`config.mk`:
```
export PLATFORM = ihp-sg13g2
export DESIGN_NAME = store_align_buffer
export DESIGN_NICKNAME = d
export VERILOG_FILES = /design/src/rtl/store_align_buffer_pkg.sv /design/src/rtl/store_lane_steer.sv /design/src/rtl/store_align_buffer.sv
export SDC_FILE = /design/constraint.sdc
export NUM_CORES = 1
export LEC_CHECK = 0
export BUFFER_PORTS_ARGS = -buffer_cell sg13g2_buf_2
export CAP_MARGIN = 20
export CORE_MARGIN = 24
export CORE_UTILIZATION = 55
export DETAILED_ROUTE_END_ITERATION = 8
export PLACE_DENSITY = 0.74
export SLEW_MARGIN = 20
export SYNTH_ARGS = -nofsm -noshare
export SYNTH_HDL_FRONTEND = slang
export SYNTH_SLANG_ARGS = --single-unit
```
`constraint.sdc`:
```
create_clock -name sab_i_clk -period 3.3 [get_ports sab_i_clk]
set_clock_uncertainty 0.2 [all_clocks]
set_input_delay 0.165 -clock sab_i_clk [delete_from_list [all_inputs] [get_ports sab_i_clk]]
set_output_delay 0.165 -clock sab_i_clk [all_outputs]
set_load 0.01 [all_outputs]
```
`src/rtl/store_align_buffer_pkg.sv`:
```
// Shared definitions for the store alignment buffer: datapath width and store opcodes.
package store_align_buffer_pkg;

  localparam int DWIDTH       = 32;
  localparam int OPCODE_WIDTH = 2;

  localparam logic [OPCODE_WIDTH-1:0] STORE_NONE = 2'b00;
  localparam logic [OPCODE_WIDTH-1:0] STORE_WORD = 2'b01;
  localparam logic [OPCODE_WIDTH-1:0] STORE_HALF = 2'b10;
  localparam logic [OPCODE_WIDTH-1:0] STORE_BYTE = 2'b11;

endpackage

```
`src/rtl/store_lane_steer.sv`:
```
// Combinational byte-lane steering: aligns LSB-justified store data and builds the byte mask.
module store_lane_steer #(
  parameter int DWIDTH = store_align_buffer_pkg::DWIDTH
) (
  input  logic [store_align_buffer_pkg::OPCODE_WIDTH-1:0] opcode,
  input  logic [1:0]                                      offset,
  input  logic [DWIDTH-1:0]                               data,
  output logic [DWIDTH-1:0]                               lane_data,
  output logic [DWIDTH/8-1:0]                             lane_mask,
  output logic                                            is_store,
  output logic                                            legal
);
  import store_align_buffer_pkg::*;

  localparam int LANES = DWIDTH / 8;

  logic [DWIDTH-1:0] field;
  logic [LANES-1:0]  base_mask;

  always_comb begin
    field     = '0;
    base_mask = '0;
    is_store  = 1'b1;
    legal     = 1'b0;
    case (opcode)
      STORE_WORD: begin
        field     = data;
        base_mask = LANES'(4'b1111);
        legal     = (offset == 2'b00);
      end
      STORE_HALF: begin
        field     = DWIDTH'(data[15:0]);
        base_mask = LANES'(4'b0011);
        legal     = ~offset[0];
      end
      STORE_BYTE: begin
        field     = DWIDTH'(data[7:0]);
        base_mask = LANES'(4'b0001);
        legal     = 1'b1;
      end
      default: is_store = 1'b0;
    endcase
    lane_mask = base_mask << offset;
    lane_data = field << {offset, 3'b000};
  end

endmodule

```
`src/rtl/store_align_buffer.sv`:
```
// Store alignment FIFO: steers accepted stores into byte lanes and queues them for memory.
module store_align_buffer #(
  parameter int DWIDTH = store_align_buffer_pkg::DWIDTH,
  parameter int AWIDTH = 32,
  parameter int DEPTH  = 4
) (
  input  logic                                            sab_i_clk,
  input  logic                                            sab_i_rst,
  input  logic                                            sab_i_valid,
  output logic                                            sab_o_ready,
  input  logic [store_align_buffer_pkg::OPCODE_WIDTH-1:0] sab_i_opcode,
  input  logic [AWIDTH-1:0]                               sab_i_addr,
  input  logic [DWIDTH-1:0]                               sab_i_data,
  output logic                                            sab_o_misalign,
  output logic                                            sab_o_mem_valid,
  input  logic                                            sab_i_mem_ready,
  output logic [AWIDTH-1:0]                               sab_o_mem_addr,
  output logic [DWIDTH-1:0]                               sab_o_mem_data,
  output logic [DWIDTH/8-1:0]                             sab_o_mem_mask,
  output logic [$clog2(DEPTH):0]                          sab_o_count
);
  localparam int LANES = DWIDTH / 8;
  localparam int PW    = $clog2(DEPTH);
  localparam int CW    = PW + 1;

  logic [AWIDTH-1:0] addr_q [DEPTH];
  logic [DWIDTH-1:0] data_q [DEPTH];
  logic [LANES-1:0]  mask_q [DEPTH];

  logic [PW-1:0] wr_ptr;
  logic [PW-1:0] rd_ptr;
  logic [CW-1:0] count;
  logic          misalign_q;

  logic [DWIDTH-1:0] st_data;
  logic [LANES-1:0]  st_mask;
  logic              st_is_store;
  logic              st_legal;
  logic              accept;
  logic              enq;
  logic              deq;

  store_lane_steer #(.DWIDTH(DWIDTH)) u_steer (
    .opcode    (sab_i_opcode),
    .offset    (sab_i_addr[1:0]),
    .data      (sab_i_data),
    .lane_data (st_data),
    .lane_mask (st_mask),
    .is_store  (st_is_store),
    .legal     (st_legal)
  );

  // Ready depends only on occupancy, so a full buffer refuses even when a dequeue is in flight.
  assign sab_o_ready     = (count != CW'(DEPTH));
  assign sab_o_mem_valid = (count != '0);
  assign accept          = sab_i_valid & sab_o_ready;
  assign enq             = accept & st_is_store & st_legal;
  assign deq             = sab_o_mem_valid & sab_i_mem_ready;

  assign sab_o_mem_addr = sab_o_mem_valid ? addr_q[rd_ptr] : '0;
  assign sab_o_mem_data = sab_o_mem_valid ? data_q[rd_ptr] : '0;
  assign sab_o_mem_mask = sab_o_mem_valid ? mask_q[rd_ptr] : '0;
  assign sab_o_count    = count;
  assign sab_o_misalign = misalign_q;

  always_ff @(posedge sab_i_clk) begin
    if (!sab_i_rst && enq) begin
      addr_q[wr_ptr] <= {sab_i_addr[AWIDTH-1:2], 2'b00};
      data_q[wr_ptr] <= st_data;
      mask_q[wr_ptr] <= st_mask;
    end
  end

  always_ff @(posedge sab_i_clk) begin
    if (sab_i_rst) begin
      wr_ptr     <= '0;
      rd_ptr     <= '0;
      count      <= '0;
      misalign_q <= 1'b0;
    end else begin
      if (enq) wr_ptr <= wr_ptr + PW'(1);
      if (deq) rd_ptr <= rd_ptr + PW'(1);
      case ({enq, deq})
        2'b10:   count <= count + CW'(1);
        2'b01:   count <= count - CW'(1);
        default: count <= count;
      endcase
      misalign_q <= accept & st_is_store & ~st_legal;
    end
  end

endmodule

```
`ihp-sg13g2_excerpts/config.mk`:
```
# From ihp-sg13g2/config.mk (excerpt)
# A value set with ?= is a default, which the design's own settings replace.
export DONT_USE_CELLS += \
sg13g2_lgcp_1 \
sg13g2_sighold \
sg13g2_slgcp_1 \
sg13g2_dfrbp_2
export IO_PLACER_V ?= Metal2
export IO_PLACER_H ?= Metal3
export CORE_MARGIN ?= 17.5
export PLACE_DENSITY ?= 0.65
export MIN_ROUTING_LAYER    ?= Metal2
export MAX_ROUTING_LAYER    ?= Metal5
```
`ihp-sg13g2_excerpts/tech.lef`:
```
# From ihp-sg13g2/lef/sg13g2_tech.lef (excerpt)
LAYER Metal1
  TYPE ROUTING ;
  DIRECTION HORIZONTAL ;
  PITCH 0.42 ;
  WIDTH 0.16 ;
END Metal1
LAYER Metal2
  TYPE ROUTING ;
  DIRECTION VERTICAL ;
  PITCH 0.48 ;
  WIDTH 0.20 ;
END Metal2
LAYER Metal3
  TYPE ROUTING ;
  DIRECTION HORIZONTAL ;
  PITCH 0.42 ;
  WIDTH 0.20 ;
END Metal3
LAYER Metal4
  TYPE ROUTING ;
  DIRECTION VERTICAL ;
  PITCH 0.48 ;
  WIDTH 0.20 ;
END Metal4
LAYER Metal5
  TYPE ROUTING ;
  DIRECTION HORIZONTAL ;
  PITCH 0.42 ;
  WIDTH 0.20 ;
END Metal5
# From ihp-sg13g2/lef/sg13g2_stdcell.lef (excerpt)
SITE CoreSite
  CLASS CORE ;
  SIZE 0.48 BY 3.78 ;
END CoreSite
```
`ihp-sg13g2_excerpts/setRC.tcl`:
```
# From ihp-sg13g2/setRC.tcl (excerpt)
# kohm/um and pF/um, for estimates until the routed wires are extracted.
set_layer_rc -layer Metal2 -resistance 2.53519E-03 -capacitance 1.69121E-04
set_layer_rc -layer Metal3 -resistance 1.54329E-03 -capacitance 1.82832E-04
set_layer_rc -layer Metal4 -resistance 6.31424E-04 -capacitance 1.66454E-04
set_layer_rc -layer Metal5 -resistance 6.84051E-04 -capacitance 8.57431E-05
set_wire_rc -signal -resistance 2.07259E-03 -capacitance 1.73072E-04
set_wire_rc -clock -resistance 2.48603E-03 -capacitance 1.44812E-04
```
`ihp-sg13g2_excerpts/cells.lib`:
```
/* An excerpt, not the whole library; the values are those that the flow read. Cells: for some kinds
   of gate, the type with the most instances after synthesis (run 1). It also covers part of the
   worst setup path after synthesis (run 1). Some of that path's arcs have their delay table, with
   only the index points near the path's slews and loads. Where several tables fit an arc's edges,
   the slowest sets its delay; tables that set no delay on this path are left out. Everything else
   is left out. */
/* ihp-sg13g2/lib/sg13g2_stdcell_typ_1p20V_25C.lib */
library (sg13g2_stdcell_typ_1p20V_25C) {
  delay_model : table_lookup;
  capacitive_load_unit (1,pf);
  leakage_power_unit : "1pW";
  time_unit : "1ns";
  voltage_unit : "1V";
  nom_temperature : 25;
  nom_voltage : 1.2;
  operating_conditions (sg13g2_stdcell_typ_1p20V_25C) {
    process : 1;
    temperature : 25;
    voltage : 1.2;
  }
  lu_table_template (TIMING_DELAY_7x7ds1) {
    variable_1 : input_net_transition;
    variable_2 : total_output_net_capacitance;
  }
  cell (sg13g2_a221oi_1) {
    area : 14.5152;
    pin (Y) {
      direction : "output";
      function : "!((A1*A2)+(B1*B2)+C1)";
      timing () {
        related_pin : "B1";
        timing_sense : negative_unate;
        timing_type : combinational;
        when : "(A1 * !A2 * B2 * !C1)";
        cell_rise (TIMING_DELAY_7x7ds1) {
          index_1 ("0.0186, 0.0966");
          index_2 ("0.001, 0.0234, 0.039");
          values ( \
            "0.0954356, 0.296232, 0.433787", \
            "0.122105, 0.32595, 0.464102" \
          );
        }
      }
    }
    pin (A1) {
      direction : "input";
      capacitance : 0.00296655;
    }
    pin (A2) {
      direction : "input";
      capacitance : 0.00300247;
    }
    pin (B1) {
      direction : "input";
      capacitance : 0.00292453;
    }
    pin (B2) {
      direction : "input";
      capacitance : 0.00302059;
    }
    pin (C1) {
      direction : "input";
      capacitance : 0.0028559;
    }
  }
  cell (sg13g2_buf_8) {
    area : 23.5872;
    pin (X) {
      direction : "output";
      function : "A";
      timing () {
        related_pin : "A";
        timing_sense : positive_unate;
        timing_type : combinational;
        cell_fall (TIMING_DELAY_7x7ds1) {
          index_1 ("0.0186, 0.0966, 0.174");
          index_2 ("0.001, 0.1872");
          values ( \
            "0.0630408, 0.128584", \
            "0.100198, 0.166951", \
            "0.124937, 0.193854" \
          );
        }
      }
    }
    pin (A) {
      direction : "input";
      capacitance : 0.00856578;
    }
  }
  cell (sg13g2_dfrbpq_1) {
    area : 48.9888;
    cell_leakage_power : 510.516;
    pin (Q) {
      direction : "output";
      function : "IQ";
      timing () {
        related_pin : "CLK";
        timing_sense : non_unate;
        timing_type : rising_edge;
        cell_rise (TIMING_DELAY_7x7ds1) {
          index_1 ("0.0186, 0.0966");
          index_2 ("0.001, 0.0234, 0.039");
          values ( \
            "0.156312, 0.221556, 0.264872", \
            "0.193883, 0.259702, 0.303134" \
          );
        }
      }
    }
    pin (CLK) {
      direction : "input";
      capacitance : 0.00276968;
    }
    pin (D) {
      direction : "input";
      capacitance : 0.00141962;
    }
    pin (RESET_B) {
      direction : "input";
      capacitance : 0.00508666;
    }
    ff (IQ,IQN) {
      clear : "RESET_B'";
      clocked_on : "CLK";
      next_state : "D";
    }
  }
  cell (sg13g2_mux2_1) {
    area : 18.144;
    cell_leakage_power : 246.339;
    pin (X) {
      direction : "output";
      function : "(!S*A0)+(S*A1)";
    }
    pin (A0) {
      direction : "input";
      capacitance : 0.00278055;
    }
    pin (A1) {
      direction : "input";
      capacitance : 0.00288461;
    }
    pin (S) {
      direction : "input";
      capacitance : 0.00505031;
    }
  }
  cell (sg13g2_nand2_1) {
    area : 7.2576;
    cell_leakage_power : 81.2456;
    pin (Y) {
      direction : "output";
      function : "!(A*B)";
    }
    pin (A) {
      direction : "input";
      capacitance : 0.00288593;
    }
    pin (B) {
      direction : "input";
      capacitance : 0.00297812;
    }
  }
  cell (sg13g2_nand3b_1) {
    area : 12.7008;
    pin (Y) {
      direction : "output";
      function : "!(!A_N*B*C)";
      timing () {
        related_pin : "B";
        timing_sense : negative_unate;
        timing_type : combinational;
        cell_fall (TIMING_DELAY_7x7ds1) {
          index_1 ("0.0186, 0.0966, 0.174");
          index_2 ("0.001, 0.0234");
          values ( \
            "0.0562315, 0.19242", \
            "0.0810279, 0.225939", \
            "0.0980159, 0.25704" \
          );
        }
      }
    }
    pin (A_N) {
      direction : "input";
      capacitance : 0.00222256;
    }
    pin (B) {
      direction : "input";
      capacitance : 0.00297309;
    }
    pin (C) {
      direction : "input";
      capacitance : 0.00298984;
    }
  }
  cell (sg13g2_o21ai_1) {
    area : 9.072;
    cell_leakage_power : 126.64;
    pin (Y) {
      direction : "output";
      function : "!((A1+A2)*B1)";
      timing () {
        related_pin : "B1";
        timing_sense : negative_unate;
        timing_type : combinational;
        when : "(!A1 * A2)";
        cell_fall (TIMING_DELAY_7x7ds1) {
          index_1 ("0.0186, 0.0966");
          index_2 ("0.001, 0.0234");
          values ( \
            "0.0305325, 0.125421", \
            "0.0513187, 0.164905" \
          );
        }
      }
    }
    pin (A1) {
      direction : "input";
      capacitance : 0.00337155;
    }
    pin (A2) {
      direction : "input";
      capacitance : 0.0033406;
    }
    pin (B1) {
      direction : "input";
      capacitance : 0.00320963;
    }
  }
}
```
Word level (Yosys, flattened, before mapping)
Memories as Yosys holds them, arrays and structs flattened. A register that Yosys moved wholly into a read port is not among the register bits.
Index checks and enable logic that the tools add are counted.
{"block": "totals", "ff_bits": 8, "ramBits": 264, "output_inout_bits": 74, "elab_cells": 48, "mem_count": 3}
{"block": "classes", "n_addsub": 4, "n_eq_ne": 6, "n_shift": 2, "mux": 16, "n_bitwise": 7, "reduce_logical": 6}
{"memory": "data_q", "depth": 4, "word_bits": 32, "rd": 1, "rd_clocked_by_memory_dff": 1, "write_ports": 1, "line_no": "store_align_buffer.sv:27", "rtl": "logic [DWIDTH-1:0] data_q [DEPTH];"}
{"memory": "addr_q", "depth": 4, "word_bits": 30, "rd": 1, "rd_clocked_by_memory_dff": 1, "write_ports": 1, "line_no": "store_align_buffer.sv:26", "rtl": "logic [AWIDTH-1:0] addr_q [DEPTH];"}
{"memory": "mask_q", "depth": 4, "word_bits": 4, "rd": 1, "rd_clocked_by_memory_dff": 1, "write_ports": 1, "line_no": "store_align_buffer.sv:28", "rtl": "logic [LANES-1:0] mask_q [DEPTH];"}
{"op": "$pmux W32 S3", "count": 1}
{"op": "$mux W32", "count": 2}
{"op": "$shl A32 B5 Y32", "count": 1}
{"op": "$mux W2", "count": 6}
{"op": "$pmux W4 S3", "count": 1}
{"op": "$eq A2 B2 Y1 const B", "count": 3}
{"op": "$pmux W3 S2", "count": 1}
{"op": "$and A1 B1 Y1", "count": 5}
{"op": "$add A2 B1 Y2 const B", "count": 2}
{"op": "$eq A2 B1 Y1 const B", "count": 2}
{"op": "$mux W4", "count": 1}
{"op": "$shl A4 B2 Y4", "count": 1}
{"op": "$add A3 B1 Y3 const B", "count": 1}
{"op": "$mux W1", "count": 3}
{"op": "$ne A3 B3 Y1 const B", "count": 1}
{"op": "$pmux W1 S3", "count": 1}
{"op": "$reduce_bool A3 Y1", "count": 1}
{"op": "$reduce_or A3 Y1", "count": 1}
{"op": "$sub A3 B1 Y3 const B", "count": 1}
{"op": "$logic_not A2 Y1", "count": 1}
{"op": "$not A1 Y1", "count": 2}
{"op": "$reduce_bool A2 Y1", "count": 1}
{"op": "$logic_and A1 B1 Y1", "count": 1}
{"op": "$logic_not A1 Y1", "count": 1}

Longest topological paths before layout
Gate-level depths: netlist (run 1).
{"block": "logic_depth", "depth_word": 8, "mapped_depth": 10, "mapped_depth_nobuf": 5}

By module
Synthesis (run 1) repeated with hierarchy kept, for this count alone.
{"block": "hier_totals", "hier_cells": 902, "area_unflattened_um2": 23926.2}
{"module": "store_align_buffer", "instances": 1, "cells_per_inst": 778, "area_per_inst_um2": 22618.3}
{"module": "store_lane_steer", "instances": 1, "cells_per_inst": 124, "area_per_inst_um2": 1307.9}

Worst setup path before layout (run 1)
OpenSTA, ideal clock, no wires.
{"block": "synth_timing", "path_type": "flip-flop to flip-flop", "from": "register count[1] (netlist: sab_o_count[1])", "to": "memory mask_q[0][2] in the netlist's numbering", "arrival_time_ns": 1.063, "required_ns": 2.972, "setup_slack_ns": 1.910, "stages_incl_launch_ff": 11, "n_path_buf": 5, "synth_period_minus_slack_ns": 1.390, "path_cell_list": "dfrbpq_1 -> buf_8 -> nor2_2 -> a221oi_1 -> buf_4 -> nand3b_1 -> buf_8 -> buf_16 -> buf_8 -> nand2_1 -> o21ai_1"}
{"block": "synth_between", "elab_chain_len": 7}
{"item": "start, declared", "line_no": "store_align_buffer.sv:32", "rtl": "logic [CW-1:0] count;"}
{"item": "start signal, assigned", "line_no": "store_align_buffer.sv:84", "rtl": "2'b10: count <= count + CW'(1);"}
{"item": "start signal, assigned", "line_no": "store_align_buffer.sv:85", "rtl": "2'b01: count <= count - CW'(1);"}
{"item": "start signal, assigned", "line_no": "store_align_buffer.sv:86", "rtl": "default: count <= count;"}
{"item": "$ne A3 B3 Y1", "line_no": "store_align_buffer.sv:54", "rtl": "assign sab_o_ready = (count != CW'(DEPTH));"}
{"item": "$and A1 B1 Y1", "line_no": "store_align_buffer.sv:56", "rtl": "assign accept = sab_i_valid & sab_o_ready;"}
{"item": "$and A1 B1 Y1 (2 in a row)", "line_no": "store_align_buffer.sv:57", "rtl": "assign enq = accept & st_is_store & st_legal;"}
{"item": "$logic_and A1 B1 Y1", "line_no": "store_align_buffer.sv:67", "rtl": "if (!sab_i_rst && enq) begin"}
{"item": "$mux W1", "line_no": "store_align_buffer.sv:67"}
{"item": "$mux W1 (implied by the code)", "line_no": "store_align_buffer.sv:70", "rtl": "mask_q[wr_ptr] <= st_mask;"}
{"item": "end, declared", "line_no": "store_align_buffer.sv:28"}
Every way passes these cells.

Cells and area after synthesis (run 1), for the excerpt's cell types
{"lib_cell": "dfrbpq_1", "count": 274, "total_area_um2": 13422.9}
{"lib_cell": "nand2_1", "count": 132, "total_area_um2": 958.0}
{"lib_cell": "mux2_1", "count": 130, "total_area_um2": 2358.7}
{"lib_cell": "o21ai_1", "count": 117, "total_area_um2": 1061.4}
{"lib_cell": "buf_8", "count": 41, "total_area_um2": 967.1}
{"lib_cell": "nand3b_1", "count": 5, "total_area_um2": 63.5}
{"lib_cell": "a221oi_1", "count": 2, "total_area_um2": 29.0}
{"lib_cell": "other types (26)", "count": 403, "total_area_um2": 5876.5}
{"lib_cell": "total", "count": 1104, "total_area_um2": 24737.2}

Cell delays on the worst setup path before layout (run 1)
OpenSTA, ideal clock, no wires.
{"block": "synth_path_start", "path_type": "flip-flop to flip-flop", "launch_clk_at_ns": 0.0000}
{"lib_cell": "dfrbpq_1", "arc": "CLK->Q", "edges": "rise->rise", "in_slew_ns": 0.0000, "fanout": 2, "load_pF": 0.0187, "arc_delay_ns": 0.1988, "t_out_ns": 0.1988}
{"lib_cell": "buf_8", "arc": "A->X", "edges": "rise->rise", "in_slew_ns": 0.0851, "fanout": 9, "load_pF": 0.0311, "arc_delay_ns": 0.1001, "t_out_ns": 0.2989}
{"lib_cell": "nor2_2", "arc": "A->Y", "edges": "rise->fall", "in_slew_ns": 0.0318, "fanout": 2, "load_pF": 0.0058, "arc_delay_ns": 0.0343, "t_out_ns": 0.3332}
{"lib_cell": "a221oi_1", "arc": "B1->Y", "edges": "fall->rise", "in_slew_ns": 0.0368, "fanout": 1, "load_pF": 0.0039, "arc_delay_ns": 0.1274, "t_out_ns": 0.4606}
{"lib_cell": "buf_4", "arc": "A->X", "edges": "rise->rise", "in_slew_ns": 0.1185, "fanout": 7, "load_pF": 0.0208, "arc_delay_ns": 0.1374, "t_out_ns": 0.5980}
{"lib_cell": "nand3b_1", "arc": "B->Y", "edges": "rise->fall", "in_slew_ns": 0.0419, "fanout": 1, "load_pF": 0.0084, "arc_delay_ns": 0.1096, "t_out_ns": 0.7076}
{"lib_cell": "buf_8", "arc": "A->X", "edges": "fall->fall", "in_slew_ns": 0.1024, "fanout": 4, "load_pF": 0.0420, "arc_delay_ns": 0.1168, "t_out_ns": 0.8244}
{"lib_cell": "buf_16", "arc": "A->X", "edges": "fall->fall", "in_slew_ns": 0.0338, "fanout": 10, "load_pF": 0.0956, "arc_delay_ns": 0.0872, "t_out_ns": 0.9116}
{"lib_cell": "buf_8", "arc": "A->X", "edges": "fall->fall", "in_slew_ns": 0.0341, "fanout": 10, "load_pF": 0.0286, "arc_delay_ns": 0.0802, "t_out_ns": 0.9918}
{"lib_cell": "nand2_1", "arc": "B->Y", "edges": "fall->rise", "in_slew_ns": 0.0268, "fanout": 1, "load_pF": 0.0033, "arc_delay_ns": 0.0359, "t_out_ns": 1.0277}
{"lib_cell": "o21ai_1", "arc": "B1->Y", "edges": "rise->fall", "in_slew_ns": 0.0284, "fanout": 1, "load_pF": 0.0014, "arc_delay_ns": 0.0350, "t_out_ns": 1.0627}
{"block": "synth_capture", "arrival_time_ns": 1.0627, "required_ns": 2.9724, "setup_slack_ns": 1.9097}

==> summary.txt, run 1 <==
Timing
  • Slew @ Worst Pin: 0.430 ns
  • Setup_tns: 0 ns
  • Worst hold slack: 0.0329 ns
  • Setup WS post-layout: 1.06 ns
  • Final worst path period share: 0.680
  • Final setup fails: 0
  • RSZ-0062 raised after global routing: false
  • Final Hold Viols: 0
  • Tmin final: 2.24 ns
  • Slew HR: 0.829
  • Max-fanout violation count: 0
  • Max Slew Vio Count: 0
  • Max Fclk: 0.446 GHz

Worst setup path
  • Cell Chain, Critical Path: buf_1 -> buf_1 -> mux4_1 -> nor2b_1 -> buf_2
  • Startpoint Class: register
  • CP dominant cell by count: buf_1
  • Crit-path slowest cell: buf_1
  • CP max stage delay: 0.39 ns
  • Worst-path fanout max: 8
  • CP Class: reg2out
  • Crit. End Element: primary output
  • WP data arrival: 1.88 ns
  • Worst Path Required: 2.93 ns

Floorplan
  • Die Wd: 260 µm
  • # rows: 55
  • Full die area: 0.0676 mm²
  • Core outline area: 0.0440 mm²
  • Initial core utilization: 0.562
  • Tap Cells: 0
  • Num ports: 144
  • Die Ht: 260 µm

GRT
  • GRT Overall Usage: 0.0894
  • First-pass GRT wire length: 71,600 µm
  • Largest net degree at the start of global routing: 9
  • Grt ovf: 0
  • Vias in the first global route: 9,844
  • Initial antenna violation count: 0

Clock network
  • Post-CTS Setup Repair Bufs: 0
  • CTS buffer count: 44
  • Clock Tree Buf Depth: 3
  • Reg clk slew, reported paths: 0.03 ns
  • H-tree depth: 3
  • Worst skew pair latency: 0.30 ns
  • Clk sink count: 274
  • CTS tree: done
  • Root Buffer: buf_8

Power
  • Tot Pwr: 9.14 mW
  • Leak pwr: 1100 nW
  • Power per cell area: 307 mW/mm²
  • Peak supply drop: 5240 µV

Drt
  • Vias: 9,440
  • First-pass DRT Iterations: 5
  • Vias per inst: 5.82
  • ANT nets after route: 0
  • Average wire per standard cell: 28.9 µm
  • Total wire length: 46,900 µm
  • # DRC: 0
  • Iter 0 DRT Violations: 482

Synth
  • Synth Instances: 1,104
  • Post-Synthesis Cell Area: 0.0247 mm²
  • Syn. warnings: 1
  • Sequential share of the synthesized area: 0.543
  • Seq cells post-synth: 274
  • Unique masters post-synth: 33
  • Avg Cell Area, Syn: 22.4 µm²

Final layout
  • # diodes: 0
  • Most frequent cells in the layout: dfrbpq_1 (274), tiehi (274), buf_2 (143)
  • Fraction of layout cells with a size suffix above 1: 0.125
  • Area delta synth->final: 20.5%
  • Sequential cell area: 0.0134 mm²
  • Multi-input logic area: 0.00933 mm²
  • Fillers: 1,988
  • Final Util: 0.677
  • Fin nets: 1,687

Status
  • Status: complete, no violations

Hold path
  • Worst hold path type: in2reg

Job
  • Max Cap Viol: 0

Placed design
  • Dpl hpwl: 35,600 µm
  • GPL Wtd Cong: 0.573
  • I/O Buffers: 141
  • Dpl ws: 1.06 ns
## path summary, 6_finish.rpt
path	from	endpoint	slack, ns	cells after the start
setup reg to reg	sab_o_count[0]	data_q[0][4]	1.17	7
hold reg to reg	data_q[1][30]	data_q[1][30]	0.08	2
hold / removal	sab_i_data[18]	data_q[2][18]	0.03	4
setup / recovery	register	sab_o_mem_addr[31]	1.06	5
## power breakdown
part / internal [mW] / switching [mW] / total [mW]
Sequential: 5.07 / 0.160 / 5.23
Combinational: 0.549 / 0.353 / 0.903
Clock: 2.00 / 1.00 / 3.00
Total: 7.62 / 1.52 / 9.14
## cell type report
class,instances,area share
tie,276,0.0672
sequential,274,0.450
multi-input combinational,690,0.313
clock buffer,50,0.0695
inverter,36,0.00657
timing repair buffer,295,0.0933
## kinds of logic after synthesis
kind of cell,after synthesis,share of synthesized area
buf+inv,138,0.0797
other cells,2,0.000587
compound gates,190,0.0741
mux,196,0.197
flops,274,0.543
simple gates,300,0.104
xor+xnor,4,0.00235
## cells in the mapped netlist
| cell | instances | share of area |
|---|---|---|
| dfrbpq_1 | 274 | 0.54 |
| nand2_1 | 132 | 0.039 |
| mux2_1 | 130 | 0.095 |
| o21ai_1 | 117 | 0.043 |
| nor2b_1 | 81 | 0.030 |
| mux4_1 | 66 | 0.10 |
| a22oi_1 | 56 | 0.025 |
| buf_8 | 41 | 0.039 |
| inv_1 | 36 | 0.0079 |
| and2_1 | 26 | 0.0095 |
| buf_1 | 24 | 0.0070 |
| buf_2 | 22 | 0.0081 |
| nand2b_1 | 17 | 0.0062 |
| a21oi_1 | 15 | 0.0055 |
| nor3_1 | 10 | 0.0037 |
| and4_1 | 8 | 0.0047 |
| buf_4 | 8 | 0.0047 |
| nor2_1 | 8 | 0.0023 |
| buf_16 | 7 | 0.013 |
| nand3b_1 | 5 | 0.0026 |
| nor2_2 | 5 | 0.0022 |
| a221oi_1 | 2 | 0.0012 |
| nor3_2 | 2 | 0.0013 |
| xnor2_1 | 2 | 0.0012 |
| xor2_1 | 2 | 0.0012 |
| and3_1 | 1 | 0.00051 |
| nand2_2 | 1 | 0.00044 |
| nand3_1 | 1 | 0.00037 |
| nor2b_2 | 1 | 0.00051 |
| nor4_1 | 1 | 0.00044 |
| or2_1 | 1 | 0.00037 |
| tiehi | 1 | 0.00029 |
| tielo | 1 | 0.00029 |
## registers in the layout, summed over array words and instances, names as in the netlist, named ones only
register / flops
sab_o_count: 3
addr_q: 120
rd_ptr: 2
wr_ptr: 2
sab_o_misalign: 1
data_q: 128
mask_q: 16
## routing by layer
metal | wire length, µm | global-route usage | part of all wire | vias up
Metal1 | - | - | - | 4925
Metal2 | 25200 | 0.223 | 0.54 | 4333
Metal3 | 20700 | 0.142 | 0.44 | 182
Metal4 | 998 | 0.00101 | 0.021 | 0
Metal5 | 0 | 0 | 0 | -
## metrics by stage
step | area, µm² | cells
after floorplan | 26700 | 1378
after global placement | 27000 | 1529
after detailed placement | 27000 | 1529
after CTS | 29800 | 1621
after global routing | 29800 | 1621
final | 29800 | 1621
## worst max-delay path, delay by kind of cell (launching register included)
family / cells / cell delay [ns]
muxes: 1 / 0.34
and+or+nand+nor: 1 / 0.09
DFF: 1 / 0.32
buffers and inverters: 3 / 0.82
## what timing repair did
item	in CTS	in global routing
hold buffers	42	0
endpoints found under the hold margin	159	0
gates resized for setup	0	0
No activity file was read; power rests on OpenSTA's default activity.
==> run 2, diff against run 1 <==
Clock period 3.3 ns to 2.3 ns, I/O delays scaled along.
==> run 2 against run 1 <==
  * Combinational power rose by 46%
  * Hold slack barely moved
  * Critical path depth rose by 4
  * Final cell count rose by 1.9%
  * First-iteration DRC count fell by 12%
  * Routed wire length rose by 1.5%
  * Largest power group unchanged
==> summary.txt, run 2 (synthesized netlist as in run 1, its figures left out) <==
Worst setup path
  • WP data arrival: 1.98 ns (was 1.88 ns)
  • CP Class: in2reg (was reg2out)
  • Worst Path Required: 2.27 ns (was 2.93 ns)
  • Startpoint Class: input port (was register)
  • Worst-path fanout max: 8 (unchanged)
  • Crit. End Element: register (was primary output)

Timing
  • Slew HR: 0.832 (was 0.829)
  • Max-fanout violation count: 0 (unchanged)
  • Slew @ Worst Pin: 0.420 ns (was 0.430 ns)
  • Final Hold Viols: 0 (unchanged)
  • RSZ-0062 raised after global routing: false (unchanged)
  • Max Slew Vio Count: 0 (unchanged)
  • Setup WS post-layout: 0.284 ns (was 1.06 ns)
  • Tmin final: 2.02 ns
  • Final worst path period share: 0.877
  • Max Fclk: 0.496 GHz
  • Final setup fails: 0 (unchanged)
  • Setup_tns: 0 ns (unchanged)

Power
  • Peak supply drop: 26,600 µV (was 5240 µV)
  • Power per cell area: 434 mW/mm² (was 307 mW/mm²)
  • Tot Pwr: 13.1 mW (was 9.14 mW)
  • Leak pwr: 1080 nW (was 1100 nW)

Drt
  • Iter 0 DRT Violations: 426 (was 482)
  • # DRC: 0 (unchanged)
  • First-pass DRT Iterations: 4 (was 5)
  • Average wire per standard cell: 28.8 µm (was 28.9 µm)
  • ANT nets after route: 0 (unchanged)
  • Total wire length: 47,600 µm (was 46,900 µm)
  • Vias: 9,605 (was 9,440)
  • Vias per inst: 5.81 (was 5.82)

Clock network
  • Clock Tree Buf Depth: 3 (unchanged)
  • CTS tree: done (unchanged)
  • CTS buffer count: 44 (unchanged)
  • Post-CTS Setup Repair Bufs: 0 (unchanged)
  • Reg clk slew, reported paths: 0.02 ns (was 0.03 ns)
  • Root Buffer: buf_8 (unchanged)
  • Clk sink count: 274 (unchanged)
  • PostCTS Resize Cnt: 0 (unchanged)
  • Worst skew pair latency: 0.30 ns (about the same)
  • H-tree depth: 3 (unchanged)
  • Hold buffer count at cts: 56 (was 42)

GRT
  • Vias in the first global route: 10.2k (was 9,844)
  • GR Util Metal4: 0.0000633 (was 0.00101)
  • Busiest grt layer: Metal2 (unchanged)
  • Initial antenna violation count: 0 (unchanged)
  • Largest net degree at the start of global routing: 9 (unchanged)
  • Grt ovf: 0 (unchanged)
  • GRT Overall Usage: 0.0907 (was 0.0894)
  • Metal3 Resource Use GR: 0.147 (was 0.142)
  • Metal2 Use GR: 0.223 (about the same)
  • First-pass GRT wire length: 72,600 µm (was 71,600 µm)

Floorplan
  • # rows: 55 (unchanged)
  • Die Ht: 260 µm (unchanged)
  • Initial core utilization: 0.562 (unchanged)
  • Tap Cells: 0 (unchanged)
  • Num ports: 144 (unchanged)
  • Full die area: 0.0676 mm² (unchanged)
  • Core outline area: 0.0440 mm² (unchanged)
  • Die Wd: 260 µm (unchanged)

Final layout
  • Fin nets: 1,718 (was 1,687)
  • Most frequent cells in the layout: dfrbpq_1 (274), tiehi (274), buf_2 (151) (was dfrbpq_1 (274), tiehi (274), buf_2 (143))
  • # diodes: 0 (unchanged)
  • Max reg flops: 128 (unchanged)
  • Regs by FF count: data_q (128), addr_q (120), mask_q (16) (unchanged)
  • Fraction of layout cells with a size suffix above 1: 0.132 (was 0.125)
  • Most flop-heavy register: data_q (unchanged)
  • Fillers: 1,942 (was 1,988)
  • Area delta synth->final: 22.2% (was 20.5%)

Placed design
  • GPL Wtd Cong: 0.568 (was 0.573)
  • Dpl hpwl: 36,500 µm (was 35,600 µm)
  • I/O Buffers: 141 (unchanged)
  • Dpl ws: 0.398 ns (was 1.06 ns)

Status
  • Status: complete, no violations (unchanged)

Job
  • Max Cap Viol: 0 (unchanged)

Hold path
  • Worst hold path type: in2reg (unchanged)
## run 2: cell types whose count changed in the layout (fill, tap and decap cells not counted)
cell | previous run | this run
buf_4 | 0 | 7
buf_1 | 110 | 111
dlygate4sd3_1 | 42 | 56
buf_2 | 143 | 151
buf_8 | 9 | 10
## run 2: worst max-delay path, cell delays in order
cell and delay [ns]:
dlygate4sd3_1 0.35, buf_2 0.14, inv_1 0.10, a221oi_1 0.38
nand3b_1 0.29, buf_4 0.18, buf_1 0.15, buf_1 0.17
o21ai_1 0.11
## run 2: final timing paths
check,from,end,slack [ns],cells after the start
hold reg to reg,data_q[2][7],data_q[2][7],0.08,2
hold / removal,sab_i_data[10],data_q[3][10],0.03,5
setup reg to reg,sab_o_count[0],data_q[0][4],0.40,7
setup / recovery,sab_i_opcode[1],data_q[0][4],0.28,9
## run 2: stage by stage
step | utilization | cells | instance area [µm²] | hold WS [ns]
after floorplan | - | 1378 | 26700 | 0.0327
after global placement | 0.619 | 1546 | 27300 | 0.0704
after detailed placement | 0.619 | 1546 | 27300 | 0.0757
after CTS | 0.687 | 1652 | 30200 | 0.0104
after global routing | 0.687 | 1652 | 30200 | 0.00667
final | 0.687 | 1652 | 30200 | 0.0328
## run 2: report_power, final
part | total, mW | internal [mW] | switching [mW]
Clock | 4.29 | 2.87 | 1.43
Sequential | 7.51 | 7.28 | 0.228
Combinational | 1.32 | 0.807 | 0.508
Total | 13.1 | 11.0 | 2.16
## run 2: final cells by class
type                    count  area (µm²)  area share
tie cells                 276        2000      0.0662
repair buffers            326        3220       0.106
multi-input cells         690        9330       0.309
clock buffers              50        2070      0.0685
inverters                  36         196     0.00648
flip-flops and latches    274       13400       0.444
## run 2: layer usage
| metal | part of all wire | routed length (µm) |
|---|---|---|
| Metal4 | 0.022 | 1030 |
| Metal3 | 0.45 | 21200 |
| Metal5 | 0.0014 | 65 |
| Metal2 | 0.53 | 25200 |
==> run 3, diff against run 2 <==
Settings changed: CORE_UTILIZATION 55 to 40, PLACE_DENSITY 0.74 to 0.56.
==> run 3 against run 2 <==
  * Combinational power hardly changed
  * Total power is 0.19% higher
  * Final cell count about the same
  * Critical path depth decreased by 5
  * Highest routed layer is now Metal4
  * Flip-flop and latch count stayed put
  * Critical path type is now reg2out
  * Clock power up 1%
==> summary.txt, run 3 (synthesized netlist as in run 1, its figures left out) <==
Status
  • Status: complete, no violations (unchanged)

Worst setup path
  • Worst R2R End: addr_q[3][22] (was data_q[0][4])
  • Worst Path Required: 1.99 ns (was 2.27 ns)
  • Worst-path fanout max: 8 (unchanged)
  • Bufs and invs on worst path: 2 (was 6)
  • Crit-path slowest cell: dfrbpq_1 (was a221oi_1)
  • Reg2Reg Depth: 6 (was 7)
  • Cell Chain, Critical Path: buf_1 -> mux4_1 -> nor2b_1 -> buf_2 (was dlygate4sd3_1 -> buf_2 -> inv_1 -> a221oi_1 -> nand3b_1 -> buf_4 -> buf_1 -> buf_1 -> o21ai_1)
  • CP max stage delay: 0.44 ns (was 0.38 ns)
  • CP Class: reg2out (was in2reg)
  • Register-to-register path setup slack: 0.32 ns (was 0.40 ns)
  • Crit. End Element: primary output (was register)
  • CP top delay family: buffers and inverters (unchanged)
  • WP data arrival: 1.71 ns (was 1.98 ns)
  • Reg2reg start: sab_o_count[0] (unchanged)
  • Startpoint Class: register (was input port)

Clock network
  • Clk sink count: 274 (unchanged)
  • Root Buffer: buf_8 (unchanged)
  • H-tree depth: 3 (unchanged)
  • Clock Tree Buf Depth: 3 (unchanged)
  • Worst skew pair latency: 0.30 ns (about the same)
  • CTS tree: done (unchanged)
  • Reg clk slew, reported paths: 0.03 ns (was 0.02 ns)
  • Post-CTS Setup Repair Bufs: 0 (unchanged)
  • CTS buffer count: 44 (unchanged)

GRT
  • Vias in the first global route: 10.3k (was 10.2k)
  • Initial antenna violation count: 0 (unchanged)
  • Largest net degree at the start of global routing: 9 (unchanged)
  • GRT Overall Usage: 0.0718 (was 0.0907)
  • First-pass GRT wire length: 73,800 µm (was 72,600 µm)
  • Grt ovf: 0 (unchanged)

Floorplan
  • Die Wd: 297 µm (was 260 µm)
  • Initial core utilization: 0.405 (was 0.562)
  • Core outline area: 0.0611 mm² (was 0.0440 mm²)
  • Num ports: 144 (unchanged)
  • # rows: 65 (was 55)
  • Full die area: 0.0880 mm² (was 0.0676 mm²)
  • Die Ht: 297 µm (was 260 µm)
  • Tap Cells: 0 (unchanged)

Hold path
  • Hold depth: 5 (unchanged)
  • Hold Path Sink: data_q[2][10] (was data_q[3][10])
  • Worst hold path type: in2reg (unchanged)
  • Hold path start: sab_i_data[10] (unchanged)

Job
  • Max Cap Viol: 0 (unchanged)

Timing
  • Max Fclk: 0.493 GHz (was 0.496 GHz)
  • Final worst path period share: 0.883 (was 0.877)
  • Slew HR: 0.816 (was 0.832)
  • Tmin final: 2.03 ns (was 2.02 ns)
  • Final setup fails: 0 (unchanged)
  • Setup WS post-layout: 0.270 ns (was 0.284 ns)
  • Setup_tns: 0 ns (unchanged)
  • Final Hold Viols: 0 (unchanged)
  • Max-fanout violation count: 0 (unchanged)
  • Slew @ Worst Pin: 0.460 ns (was 0.420 ns)
  • Max Slew Vio Count: 0 (unchanged)
  • RSZ-0062 raised after global routing: false (unchanged)

Drt
  • First-pass DRT Iterations: 4 (unchanged)
  • Vias: 9,361 (was 9,605)
  • Metal4 WL post-DR: 590 µm (was 1030 µm)
  • ANT nets after route: 0 (unchanged)
  • Vias per inst: 5.66 (was 5.81)
  • Metal3 routed WL: 22,300 µm (was 21,200 µm)
  • WL Metal2: 25,800 µm (was 25,200 µm)
  • # DRC: 0 (unchanged)
  • Iter 0 DRT Violations: 356 (was 426)
  • Average wire per standard cell: 29.5 µm (was 28.8 µm)
  • Total wire length: 48,700 µm (was 47,600 µm)

Placed design
  • Dpl ws: 0.315 ns (was 0.398 ns)
  • I/O Buffers: 141 (unchanged)
  • GPL Wtd Cong: 0.551 (was 0.568)
  • Dpl hpwl: 38,000 µm (was 36,500 µm)

Final layout
  • Area delta synth->final: 22.2% (about the same)
  • Fraction of layout cells with a size suffix above 1: 0.136 (was 0.132)
  • Max reg flops: 128 (unchanged)
  • Regs by FF count: data_q (128), addr_q (120), mask_q (16) (unchanged)
  • Most flop-heavy register: data_q (unchanged)
  • # diodes: 0 (unchanged)
  • Fin nets: 1,719 (was 1,718)
  • Most frequent cells in the layout: dfrbpq_1 (274), tiehi (274), buf_2 (155) (was dfrbpq_1 (274), tiehi (274), buf_2 (151))

Power
  • Power per cell area: 435 mW/mm² (was 434 mW/mm²)
  • Peak supply drop: 11,300 µV (was 26,600 µV)
  • Leak pwr: 2120 nW (was 1080 nW)
==> run 3: metrics by stage <==
step	area, µm²	hold slack (ns)	cells	utilization	power (mW)
after floorplan	26700	0.0327	1378	-	8.46
after global placement	27300	0.0715	1551	0.447	8.80
after detailed placement	27300	0.0754	1552	0.447	8.82
after CTS	30200	0.00410	1653	0.495	13.2
after global routing	30200	0.0179	1653	0.495	13.5
final	30200	0.0280	1653	0.495	13.1
==> run 3: area by class of cell <==
cell class,count,area [µm²]
Fill cell,3425,30900
Sequential cell,274,13400
Multi-Input combinational cell,690,9330
Timing Repair Buffer,327,3210
Clock buffer,50,2070
Tie cell,276,2000
Inverter,36,196
==> run 3: worst max path at each step <==
stage | from | end | slack, ns | depth (start not counted)
after floorplan | sab_o_count[1] | mask_q[0][2] | 0.91 | 10
after global placement | sab_i_opcode[1] | addr_q[3][20] | 0.34 | 7
after detailed placement | sab_o_count[0] | addr_q[3][22] | 0.31 | 6
after CTS | register | sab_o_mem_data[18] | 0.21 | 4
after global routing | sab_o_count[0] | addr_q[3][21] | 0.09 | 6
final | register | sab_o_mem_data[23] | 0.27 | 4
==> run 3: what timing repair did <==
item / 4_1_cts / 5_1_grt
setup endpoints to repair: 0 / 0
gates resized for setup: 0 / 0
hold buffers: 51 / 0
endpoints found under the hold margin: 194 / 0
==> run 3: worst register-to-register path: cells and delay by family, from the launching register on <==
family                 cells  stage delay (ns)
buffers and inverters      2             0.40
DFF                        1             0.24
and+or+nand+nor            2             0.53
AOI/OAI and AO/OA          1             0.34
muxes                      1             0.16
==> run 3: report_power, final <==
| group | internal, mW | switching, mW |
|---|---|---|
| Combinational | 0.806 | 0.504 |
| Clock | 2.87 | 1.47 |
| Sequential | 7.28 | 0.213 |
==> run 3: per-layer routing <==
| layer | up-vias | track usage | part of all wire |
|---|---|---|---|
| Metal3 | 65 | 0.120 | 0.46 |
| Metal5 | - | 0 | 0 |
| Metal1 | 4991 | - | - |
| Metal2 | 4305 | 0.172 | 0.53 |
| Metal4 | 0 | 0 | 0.012 |
